==> config.mk <==
export PLATFORM = ihp-sg13g2
export DESIGN_NAME = memory_loader
export DESIGN_NICKNAME = d
export VERILOG_FILES = /design/src/rtl/memory_loader.sv
export SDC_FILE = /design/constraint.sdc
export NUM_CORES = 1
export LEC_CHECK = 0
export BUFFER_PORTS_ARGS = -buffer_cell sg13g2_buf_4
export CAP_MARGIN = 10
export CORE_MARGIN = 20
export CORE_UTILIZATION = 43
export DETAILED_ROUTE_END_ITERATION = 16
export HOLD_SLACK_MARGIN = 0.06
export PLACE_DENSITY_LB_ADDON = 0.08
export SLEW_MARGIN = 10
export SYNTH_ARGS = -nofsm -noshare
export SYNTH_HDL_FRONTEND = slang
export SYNTH_SLANG_ARGS = --single-unit
==> constraint.sdc <==
create_clock -name clk -period 1.9 [get_ports clk]
set_input_delay 0.19 -clock clk [delete_from_list [all_inputs] [get_ports clk]]
set_output_delay 0.19 -clock clk [all_outputs]
set_load 0.02 [all_outputs]
==> src/rtl/memory_loader.sv <==
// rtl/memory_loader.sv - bus-attached RAM with address register and streaming program loader
// Optional: MEM_ADDR_AUTOINC_EN makes an IDLE write without MI post-increment the address.
module memory_loader #(
  parameter int DATA_W = 8,
  parameter int ADDR_W = 4
) (
  input  logic              clk,
  input  logic              rst,
  input  logic              MI,
  input  logic              WE,
  input  logic [DATA_W-1:0] bus,
  output logic [DATA_W-1:0] mem_out,
  output logic [ADDR_W-1:0] addr,
  input  logic              prog_start,
  input  logic              prog_valid,
  input  logic [DATA_W-1:0] prog_data,
  input  logic              prog_last,
  output logic              prog_ready,
  output logic              busy,
  output logic              prog_done
);

  localparam int DEPTH = 2 ** ADDR_W;

  typedef enum logic [1:0] {
    S_IDLE = 2'd0,
    S_LOAD = 2'd1,
    S_DONE = 2'd2
  } state_t;

  state_t            r_state;
  logic [ADDR_W-1:0] r_addr;
  logic [ADDR_W-1:0] r_ptr;
  logic              r_prog_ready;
  logic              r_busy;
  logic              r_prog_done;
  logic [DATA_W-1:0] r_mem [DEPTH];

  logic              w_cpu_we;
  logic              w_ld_we;
  logic              w_wr_en;
  logic [ADDR_W-1:0] w_wr_addr;
  logic [DATA_W-1:0] w_wr_data;

  // prog_start wins over a CPU write issued in the same IDLE cycle
  assign w_cpu_we  = (r_state == S_IDLE) && WE && !prog_start;
  assign w_ld_we   = (r_state == S_LOAD) && prog_valid && r_prog_ready;
  assign w_wr_en   = w_cpu_we || w_ld_we;
  assign w_wr_addr = w_ld_we ? r_ptr : r_addr;
  assign w_wr_data = w_ld_we ? prog_data : bus;

  always_ff @(posedge clk) begin
    if (w_wr_en) begin
      r_mem[w_wr_addr] <= w_wr_data;
    end
  end

  always_ff @(posedge clk or negedge rst) begin
    if (!rst) begin
      r_state      <= S_IDLE;
      r_addr       <= '0;
      r_ptr        <= '0;
      r_prog_ready <= 1'b0;
      r_busy       <= 1'b0;
      r_prog_done  <= 1'b0;
    end else begin
      case (r_state)
        S_IDLE: begin
          if (prog_start) begin
            r_ptr        <= '0;
            r_state      <= S_LOAD;
            r_busy       <= 1'b1;
            r_prog_ready <= 1'b1;
          end else if (MI) begin
            r_addr <= bus[ADDR_W-1:0];
`ifdef MEM_ADDR_AUTOINC_EN
          end else if (WE) begin
            r_addr <= r_addr + 1'b1;
`endif
          end
        end
        S_LOAD: begin
          if (w_ld_we) begin
            r_ptr <= r_ptr + 1'b1;
            // the pointer wraps, so the last slot ends the load even without prog_last
            if (prog_last || (&r_ptr)) begin
              r_state      <= S_DONE;
              r_prog_ready <= 1'b0;
              r_prog_done  <= 1'b1;
            end
          end
        end
        S_DONE: begin
          r_state     <= S_IDLE;
          r_busy      <= 1'b0;
          r_prog_done <= 1'b0;
          r_addr      <= '0;
        end
        default: begin
          r_state      <= S_IDLE;
          r_busy       <= 1'b0;
          r_prog_ready <= 1'b0;
          r_prog_done  <= 1'b0;
        end
      endcase
    end
  end

  assign mem_out    = r_mem[r_addr];
  assign addr       = r_addr;
  assign prog_ready = r_prog_ready;
  assign busy       = r_busy;
  assign prog_done  = r_prog_done;

endmodule

==> results.md, run 1 <==
* **via count** 4349
* **number of maximum-capacitance constraint violations** 0
* **clock input transition at the sequential cells of the worst setup and hold paths** 0.03 ns
* **Inserted Clock Buffers** 49
* **initial core utilization** 0.444
* **Clk Latency, worst-skew pair** 0.37 ns
* **CTS tree** done
* **growth of design area from synthesis to finish** 22.1%
* **Routed wire per std cell** 30.8 µm
* **portion of the clock cycle consumed by the worst path in the final layout** 0.934
* **std cell rows** 44
* **number of warning messages in the yosys log** 1
* **wire length of the first global-routing pass** 34.2 mm
* **critical setup path kind** flop to output port
* **Non-Filler Cell Area, Final** 15500 µm²
* **Die W** 212 µm
* **total inserted antenna cells** 0
* **share of final-layout standard cells stronger than drive strength 1** 0.145
* **worst IR drop on VDD** 6.73 mV
* **cell count after placement** 662
* **total number of H-tree levels** 5
* **Distinct cells, synth** 29
* **post-route non-filler standard cell count** 731
* **wire length on Metal3** 9.85 mm
* **Routed Metal2 length** 12.4 mm
* **well-tap cell count** 0
* **worst slew margin relative to its limit** 0.880
* **total placed instance area** 13800 µm²
* **Hold Crit Class** input port to flop
* **max-fanout violation count** 1
* **Min Clock Period, post-route** 1.77 ns
* **flip-flop and latch count after synthesis** 141
* **Crit Reg-Reg Startpoint** r_state[1]$_DFFE_PN0P_
* **HPWL after detailed placement** 16.2 mm
* **Die Span Y** 212 µm
* **final-report hold violation count** 0
* **Arr. time, crit path** 1.58 ns
* **Die Outline Area** 44800 µm²
* **area of the core region** 28500 µm²
* **number of max-slew violations in the final report** 0
* **Worst R2R Path Depth** 6
* **largest net degree at the start of global routing** 17
* **Post-layout nets** 743
* **number of buffers on the longest clock path** 3
* **ratio of total power to cell area** 816 nW/µm²
* **via count normalized by instance count** 5.95
* **sequential element share of the synthesized area** 0.546
* **worst reg2reg endpoint** r_mem[7][4]$_DFFE_PP_
* **capturing element type of the critical path** output port
* **clock root buffer** buf_8
* **number of DRC markers in iteration 0** 181
* **overall routed net length** 22.5 mm
* **Cell Area, Synth** 12700 µm²
* **failing checks** fanout limit
* **Fmax** 564 MHz
* **crit-path max FO** 8
* **endpoint required time on the critical path** 1.71 ns
* **Metal4 WL** 279 µm
* **run status** finished, violations left
* **total leakage power** 925 nW
* **initial antenna violation count** 0
* **worst hold slack** 0.107 ns
* **TritonRoute pass-1 iters** 4
* **Fin Clk Skew** 0.00443 ns
* **Top-Level Pins** 38
* **commonest non-fill, non-tap cell in the layout** dfrbpq_1
* **drt drc** 0
* **synthesized instance count** 492
* **number of setup violations in the final report** 0
* **kind of start point of the critical path** flop
* **via count of the first global-routing pass** 4801
* **antenna viol nets, final** 0
* **transition time at the pin with the least slew margin** 0.302 ns
* **count of buffers from port buffering** 37
* **Worst setup endpoint** mem_out[3]
* **synthesized area divided by synthesized cell count** 25.7 µm²
* **global-route congestion overflow total** 0
* **critical path startpoint** addr[0]$_DFFE_PN0P_
* **Final Wtd Congestion** 0.490
* **accumulated negative setup slack** 0 ns
* **all-layer global routing usage** 0.0689
* **Worst R2R Setup Slack** 0.31 ns
* **CTS sink cnt** 141
* **top library cells by usage in the layout, fill and taps aside** dfrbpq_1 (140), mux2_1 (138), tiehi (128)
* **RSZ-0062 raised after global routing** no
## worst min-delay path by stage
| stage | from | endpoint | slack (ns) | cells past startpoint |
|---|---|---|---|---|
| floorplan | rst | addr[0]$_DFFE_PN0P_ | 0.29 | 0 |
| global placement | busy$_DFFE_PN0P_ | busy$_DFFE_PN0P_ | 0.28 | 2 |
| detailed placement | busy$_DFFE_PN0P_ | busy$_DFFE_PN0P_ | 0.28 | 2 |
| CTS | prog_valid | prog_ready$_DFFE_PN0P_ | 0.09 | 4 |
| global route | prog_valid | prog_ready$_DFFE_PN0P_ | 0.11 | 4 |
| finish | prog_valid | prog_ready$_DFFE_PN0P_ | 0.11 | 4 |
## flip-flops by register name, summed over array words and instances (netlist names)
register and cells:
busy 1, prog_ready 1, prog_done 1, r_state 2, r_ptr 4, addr 4, r_mem 128
## metal layers
| metal | up-vias | global-route usage | share of wire |
|---|---|---|---|
| Metal5 | - | 0 | 0 |
| Metal4 | 0 | 0.000594 | 0.012 |
| Metal3 | 53 | 0.111 | 0.44 |
| Metal2 | 1991 | 0.171 | 0.55 |
| Metal1 | 2305 | - | - |
## layout make-up
cell class / instances / area, µm²
clock buffer: 49 / 1500
clock inverter: 13 / 70.8
fill: 1484 / 13000
inverter: 12 / 65.3
multi-input combinational: 282 / 4820
sequential: 141 / 6910
tie: 128 / 929
timing repair buffer: 106 / 1150
## what timing repair did
action	in CTS	in global routing
resized for setup	0	3
setup endpoints to repair	0	8
endpoints found under the hold margin	12	0
setup buffers	0	0
hold buffers	7	0
## worst max-delay path: stages (launching register included)
cell and delay [ns]:
dfrbpq_1 0.28, buf_4 0.20, buf_1 0.20, mux4_1 0.19, a22oi_1 0.10, nand2_1 0.12, buf_4 0.12
## stage by stage
stage / util / power [mW] / setup WS [ns]
after floorplan: - / 8.20 / 0.597
after global placement: 0.482 / 9.02 / 0.361
after detailed placement: 0.482 / 9.06 / 0.334
after CTS: 0.542 / 12.7 / 0.00238
after global routing: 0.542 / 13.1 / 0.00236
final: 0.542 / 12.6 / 0.126
## cells by family (layout without fill, tap and decap cells)
logic type / count (synthesis) / count (layout) / synth area share
compound gates: 53 / 53 / 0.0433
mux: 170 / 170 / 0.294
other cells: 1 / 128 / 0.000573
buf+inv: 68 / 180 / 0.0728
simple gates: 59 / 59 / 0.0433
flops: 141 / 141 / 0.546
## cell usage after synthesis
master	n	area, µm²
mux4_1	32	1220
mux2_1	138	2500
nor4_1	1	10.9
nand3b_1	1	12.7
nand2_1	10	72.6
nand2_2	1	10.9
nand3_1	1	9.07
o21ai_1	11	99.8
buf_1	9	65.3
nor3_1	2	18.1
buf_4	23	334
a21oi_1	4	36.3
nor2_1	10	72.6
nand4_1	11	120
buf_8	14	330
inv_1	12	65.3
or2_1	2	18.1
or4_1	2	29.0
and2_1	5	45.4
nand2b_1	2	18.1
buf_2	9	81.6
a22oi_1	38	412
dfrbpq_1	141	6910
and4_1	1	14.5
nor2b_2	1	12.7
tiehi	1	7.26
nor2b_1	8	72.6
buf_16	1	45.4
nor2_2	1	10.9
## report_power, final
part	internal [mW]	switching, mW
logic	1.80	1.32
clock network	2.51	1.08
registers	5.48	0.422
Power figures use the tool's default switching activity.
==> run 2, diff against run 1 <==
--- a/config.mk
+++ b/config.mk
@@ -10,8 +10,10 @@
 export CORE_MARGIN = 20
 export CORE_UTILIZATION = 43
 export DETAILED_ROUTE_END_ITERATION = 16
-export HOLD_SLACK_MARGIN = 0.06
+export HOLD_SLACK_MARGIN = 0.15
 export PLACE_DENSITY_LB_ADDON = 0.08
+export RECOVER_POWER = 25
+export SKIP_CTS_REPAIR_TIMING = 1
 export SLEW_MARGIN = 10
 export SYNTH_ARGS = -nofsm -noshare
 export SYNTH_HDL_FRONTEND = slang
==> results.md, run 2 (synthesis results as in run 1) <==
* **run status** finished, violations left
* **failing checks** fanout limit
* **Min Clock Period, post-route** 1.77 ns, -0.00226 ns
* **final-report hold violation count** 0, unchanged
* **Arr. time, crit path** 1.58 ns, about the same
* **ratio of total power to cell area** 815 nW/µm², about the same
* **CTS sink cnt** 141, unchanged
* **worst slew margin relative to its limit** 0.850, -0.0293
* **total leakage power** 927 nW, +0.18%
* **Die Outline Area** 44800 µm², unchanged
* **Post-layout nets** 744, +0.13%
* **via count normalized by instance count** 5.95, about the same
* **worst hold path endpoint** r_mem[5][2]$_DFFE_PP_
* **clock root buffer** buf_8
* **share of final-layout standard cells stronger than drive strength 1** 0.131, -0.0139
* **number of DRC markers in iteration 0** 168, -7.2%
* **max-fanout violation count** 1, unchanged
* **well-tap cell count** 0, unchanged
* **Worst R2R Path Depth** 6, unchanged
* **std cell rows** 44, unchanged
* **Final Wtd Congestion** 0.490, unchanged
* **Non-Filler Cell Area, Final** 15400 µm², -0.27%
* **worst hold slack** 0.216 ns, +0.110 ns
* **via count of the first global-routing pass** 4772, -0.60%
* **wire length of the first global-routing pass** 34.0 mm, -0.47%
* **Fin Clk Skew** 0.00442 ns, -0.0000150 ns
* **endpoint required time on the critical path** 1.71 ns, about the same
* **worst IR drop on VDD** 6.63 mV, -1.5%
* **commonest non-fill, non-tap cell in the layout** dfrbpq_1
* **number of max-slew violations in the final report** 0, unchanged
* **start point of the worst min-delay path** prog_data[2]
* **count of buffers from port buffering** 37, unchanged
* **Hold Crit Class** input port to flop
* **Worst R2R Setup Slack** 0.16 ns, -0.15 ns
* **Clk Latency, worst-skew pair** 0.37 ns, about the same
* **growth of design area from synthesis to finish** 21.7%
* **max FFs per register** 128, unchanged
* **critical setup path kind** flop to output port
* **antenna viol nets, final** 0, unchanged
* **Routed wire per std cell** 30.8 µm, about the same
* **Fmax** 564 MHz, +0.13%
* **initial core utilization** 0.444, unchanged
* **transition time at the pin with the least slew margin** 0.375 ns, +0.0734 ns
* **accumulated negative setup slack** 0 ns, unchanged
* **total placed instance area** 13800 µm², unchanged
* **Most flops, register** r_mem
* **RSZ-0062 raised after global routing** no
* **Crit Reg-Reg Startpoint** r_state[1]$_DFFE_PN0P_
* **portion of the clock cycle consumed by the worst path in the final layout** 0.932, -0.00119
* **overall routed net length** 22.5 mm, about the same
* **Die Span Y** 212 µm, unchanged
* **global-route congestion overflow total** 0, unchanged
* **initial antenna violation count** 0, unchanged
* **CTS tree** done
* **kind of start point of the critical path** flop
* **TritonRoute pass-1 iters** 4, unchanged
* **via count** 4353, +0.092%
* **all-layer global routing usage** 0.0687, -0.000238
* **number of setup violations in the final report** 0, unchanged
* **total inserted antenna cells** 0, unchanged
* **clock input transition at the sequential cells of the worst setup and hold paths** 0.02 ns, about the same
* **area of the core region** 28500 µm², unchanged
* **HPWL after detailed placement** 16.2 mm, unchanged
* **critical path startpoint** addr[0]$_DFFE_PN0P_
* **drt drc** 0, unchanged
* **Top-Level Pins** 38, unchanged
* **Die W** 212 µm, unchanged
* **capturing element type of the critical path** output port
* **top library cells by usage in the layout, fill and taps aside** dfrbpq_1 (140), mux2_1 (138), tiehi (128)
* **largest net degree at the start of global routing** 17, unchanged
* **number of maximum-capacitance constraint violations** 0, unchanged
* **worst reg2reg endpoint** r_mem[10][3]$_DFFE_PP_
* **number of buffers on the longest clock path** 3, unchanged
* **hold depth** 3, -1
* **crit-path max FO** 8, unchanged
* **Inserted Clock Buffers** 49, unchanged
* **total number of H-tree levels** 5, unchanged
==> run 2: cell count changes in the layout (fill, tap and decap cells not counted) <==
| cell | previous run | this run |
|---|---|---|
| nor2b_1 | 8 | 9 |
| dlygate4sd3_1 | 7 | 8 |
| nor2b_2 | 1 | 0 |
| buf_4 | 38 | 31 |
| buf_2 | 13 | 11 |
| buf_1 | 47 | 56 |
==> run 2: worst max-delay path: stages, from the launching register on <==
cell and delay, ns:
dfrbpq_1 0.28, buf_4 0.20, buf_1 0.20, mux4_1 0.19, a22oi_1 0.10, nand2_1 0.12
buf_4 0.12
==> run 2: worst max path at each step <==
stage	to	cells after the start
2_1_floorplan	mem_out[0]	5
3_3_place_gp	r_mem[6][0]$_DFFE_PP_	6
3_5_place_dp	r_mem[7][6]$_DFFE_PP_	6
4_1_cts	mem_out[6]	5
5_1_grt	mem_out[3]	6
6_report	mem_out[3]	6
==> run 2: area by class of cell <==
class | instances | area [µm²]
clock inverter | 13 | 70.8
sequential | 141 | 6910
fill | 1485 | 13100
clock buffer | 49 | 1500
inverter | 12 | 65.3
tie | 128 | 929
timing repair buffer | 107 | 1110
multi-input combinational | 282 | 4820
==> run 2: where the power goes <==
part	switching [mW]	internal, mW
Combinational	1.31	1.77
Sequential	0.419	5.48
Clock	1.08	2.51
==> run 2: layer usage <==
metal   wire [µm]  part of all wire  GRT usage
Metal2      12300              0.54      0.169
Metal3       9870              0.44      0.111
Metal4        387             0.017   0.000594
Metal5          0                 0          0
==> run 2: stage by stage <==
| stage | utilization | total power, mW | setup slack (ns) | cells |
|---|---|---|---|---|
| global route | 0.541 | 13.1 | 0.00237 | 732 |
| detailed placement | 0.482 | 9.06 | 0.334 | 662 |
| finish | 0.541 | 12.6 | 0.128 | 732 |
| global placement | 0.482 | 9.02 | 0.361 | 662 |
| CTS | 0.538 | 12.7 | 0.00238 | 724 |
| floorplan | - | 8.20 | 0.597 | 619 |
==> run 3, diff against run 2 <==
--- a/config.mk
+++ b/config.mk
@@ -12,7 +12,7 @@
 export DETAILED_ROUTE_END_ITERATION = 16
 export HOLD_SLACK_MARGIN = 0.15
 export PLACE_DENSITY_LB_ADDON = 0.08
-export RECOVER_POWER = 25
+export RECOVER_POWER = 100
 export SKIP_CTS_REPAIR_TIMING = 1
 export SLEW_MARGIN = 10
 export SYNTH_ARGS = -nofsm -noshare
==> results.md, run 3 (synthesis results as in run 1) <==
* **most prevalent standard cell on the critical path** buf_4
* **Worst R2R Setup Slack** 0.16 ns, about the same
* **commonest non-fill, non-tap cell in the layout** dfrbpq_1
* **clock input transition at the sequential cells of the worst setup and hold paths** 0.03 ns, about the same
* **Post-layout nets** 744, unchanged
* **worst slew margin relative to its limit** 0.851, about the same
* **TritonRoute pass-1 iters** 4, unchanged
* **max-fanout violation count** 1, unchanged
* **Die Outline Area** 44800 µm², unchanged
* **initial core utilization** 0.444, unchanged
* **endpoint required time on the critical path** 1.71 ns, about the same
* **total number of H-tree levels** 5, unchanged
* **Overall Power** 12.5 mW, -0.71%
* **worst setup timing slack at the placement stage** 0.334 ns, unchanged
* **capturing element type of the critical path** output port
* **number of setup violations in the final report** 0, unchanged
* **number of buffers on the longest clock path** 3, unchanged
* **area of the core region** 28500 µm², unchanged
* **count of buffers from port buffering** 37, unchanged
* **failing checks** fanout limit
* **std cell rows** 44, unchanged
* **Most flops, register** r_mem
* **RSZ-0062 raised after global routing** no
* **number of DRC markers in iteration 0** 194, +15%
* **total inserted antenna cells** 0, unchanged
* **ratio of total power to cell area** 812 nW/µm², -0.41%
* **worst IR drop on VDD** 6.54 mV, -1.4%
* **Routed wire per std cell** 30.8 µm, about the same
* **post-layout utilization of the core** 0.539, -0.00166
* **growth of design area from synthesis to finish** 21.4%
* **Fin Clk Skew** 0.00414 ns, -0.000271 ns
* **number of max-slew violations in the final report** 0, unchanged
* **kind of start point of the critical path** flop
* **antenna viol nets, final** 0, unchanged
* **fin worst setup slack** 0.127 ns, -0.00107 ns
* **max FFs per register** 128, unchanged
* **Arr. time, crit path** 1.58 ns, about the same
* **initial antenna violation count** 0, unchanged
* **Min Clock Period, post-route** 1.77 ns, +0.00107 ns
* **wire length of the first global-routing pass** 34.0 mm, unchanged
* **worst stage delay on the critical path** 0.28 ns, about the same
* **crit path cell chain** buf_4 > buf_1 > mux4_1 > a22oi_1 > nand2_1 > buf_4
* **portion of the clock cycle consumed by the worst path in the final layout** 0.933, about the same
* **well-tap cell count** 0, unchanged
* **all-layer global routing usage** 0.0687, unchanged
* **crit-path max FO** 8, unchanged
* **Top-Level Pins** 38, unchanged
* **Clk Latency, worst-skew pair** 0.37 ns, about the same
* **Hold Crit Class** input port to flop
* **CTS sink cnt** 141, unchanged
* **Inserted Clock Buffers** 49, unchanged
* **worst hold slack** 0.215 ns, -0.00192 ns
* **HPWL after detailed placement** 16.2 mm, unchanged
* **accumulated negative setup slack** 0 ns, unchanged
* **via count** 4379, +0.60%
* **Final Wtd Congestion** 0.490, unchanged
* **run status** finished, violations left
* **overall routed net length** 22.5 mm, about the same
* **critical setup path kind** flop to output port
* **largest net degree at the start of global routing** 17, unchanged
* **CTS tree** done
* **Die Span Y** 212 µm, unchanged
* **CP max stage cell** dfrbpq_1
* **final-report hold violation count** 0, unchanged
* **Die W** 212 µm, unchanged
* **via count normalized by instance count** 5.98, +0.60%
* **Fmax** 564 MHz, about the same
* **transition time at the pin with the least slew margin** 0.375 ns, -0.000360 ns
* **share of final-layout standard cells stronger than drive strength 1** 0.120, -0.0109
* **via count of the first global-routing pass** 4772, unchanged
* **global-route congestion overflow total** 0, unchanged
* **number of maximum-capacitance constraint violations** 0, unchanged
* **total leakage power** 928 nW, +0.12%
* **clock root buffer** buf_8
* **top library cells by usage in the layout, fill and taps aside** dfrbpq_1 (140), mux2_1 (138), tiehi (128)
* **drt drc** 0, unchanged
run 3: changes by cell type in the layout (fill, tap and decap cells not counted):
cell,change
buf_1,+8
buf_2,-2
buf_4,-6
run 3: area by class of cell:
type | count | area [µm²]
fill | 1491 | 13100
sequential | 141 | 6910
multi-input combinational | 282 | 4820
clock buffer | 49 | 1500
timing repair buffer | 107 | 1060
tie | 128 | 929
clock inverter | 13 | 70.8
inverter | 12 | 65.3
run 3: metal layers:
layer	GRT usage	routed length [µm]	vias to the layer above
Metal1	-	-	2304
Metal2	0.169	12000	1994
Metal3	0.111	9900	79
Metal4	0.000594	616	2
Metal5	0	1	-
run 3: metrics by stage:
step	instances	cell area [µm²]
floorplan	619	13600
global placement	662	13800
detailed placement	662	13800
CTS	724	15300
global route	732	15400
finish	732	15400
run 3: path summary, 6_finish.rpt:
kind	startpoint	to	depth (start not counted)
max	addr[0]$_DFFE_PN0P_	mem_out[3]	6
min	prog_data[2]	r_mem[5][2]$_DFFE_PP_	3
max reg2reg	r_state[1]$_DFFE_PN0P_	r_mem[10][3]$_DFFE_PP_	6
min in group asynchronous	rst	prog_ready$_DFFE_PN0P_	2
max in group asynchronous	rst	r_ptr[0]$_DFFE_PN0P_	3
min reg2reg	busy$_DFFE_PN0P_	busy$_DFFE_PN0P_	2
run 3: power by group:
| part | switching [mW] | internal (mW) |
|---|---|---|
| Combinational | 1.30 | 1.68 |
| Sequential | 0.419 | 5.48 |
| Clock | 1.08 | 2.51 |
run 3: critical path: cells and delay by family, from the launching register on:
kind                   cells  cell delay, ns
flip-flops                 1            0.28
AND/OR/NAND/NOR            1            0.12
AO/OA/AOI/OAI              1            0.10
multiplexers               1            0.19
buffers and inverters      3            0.52
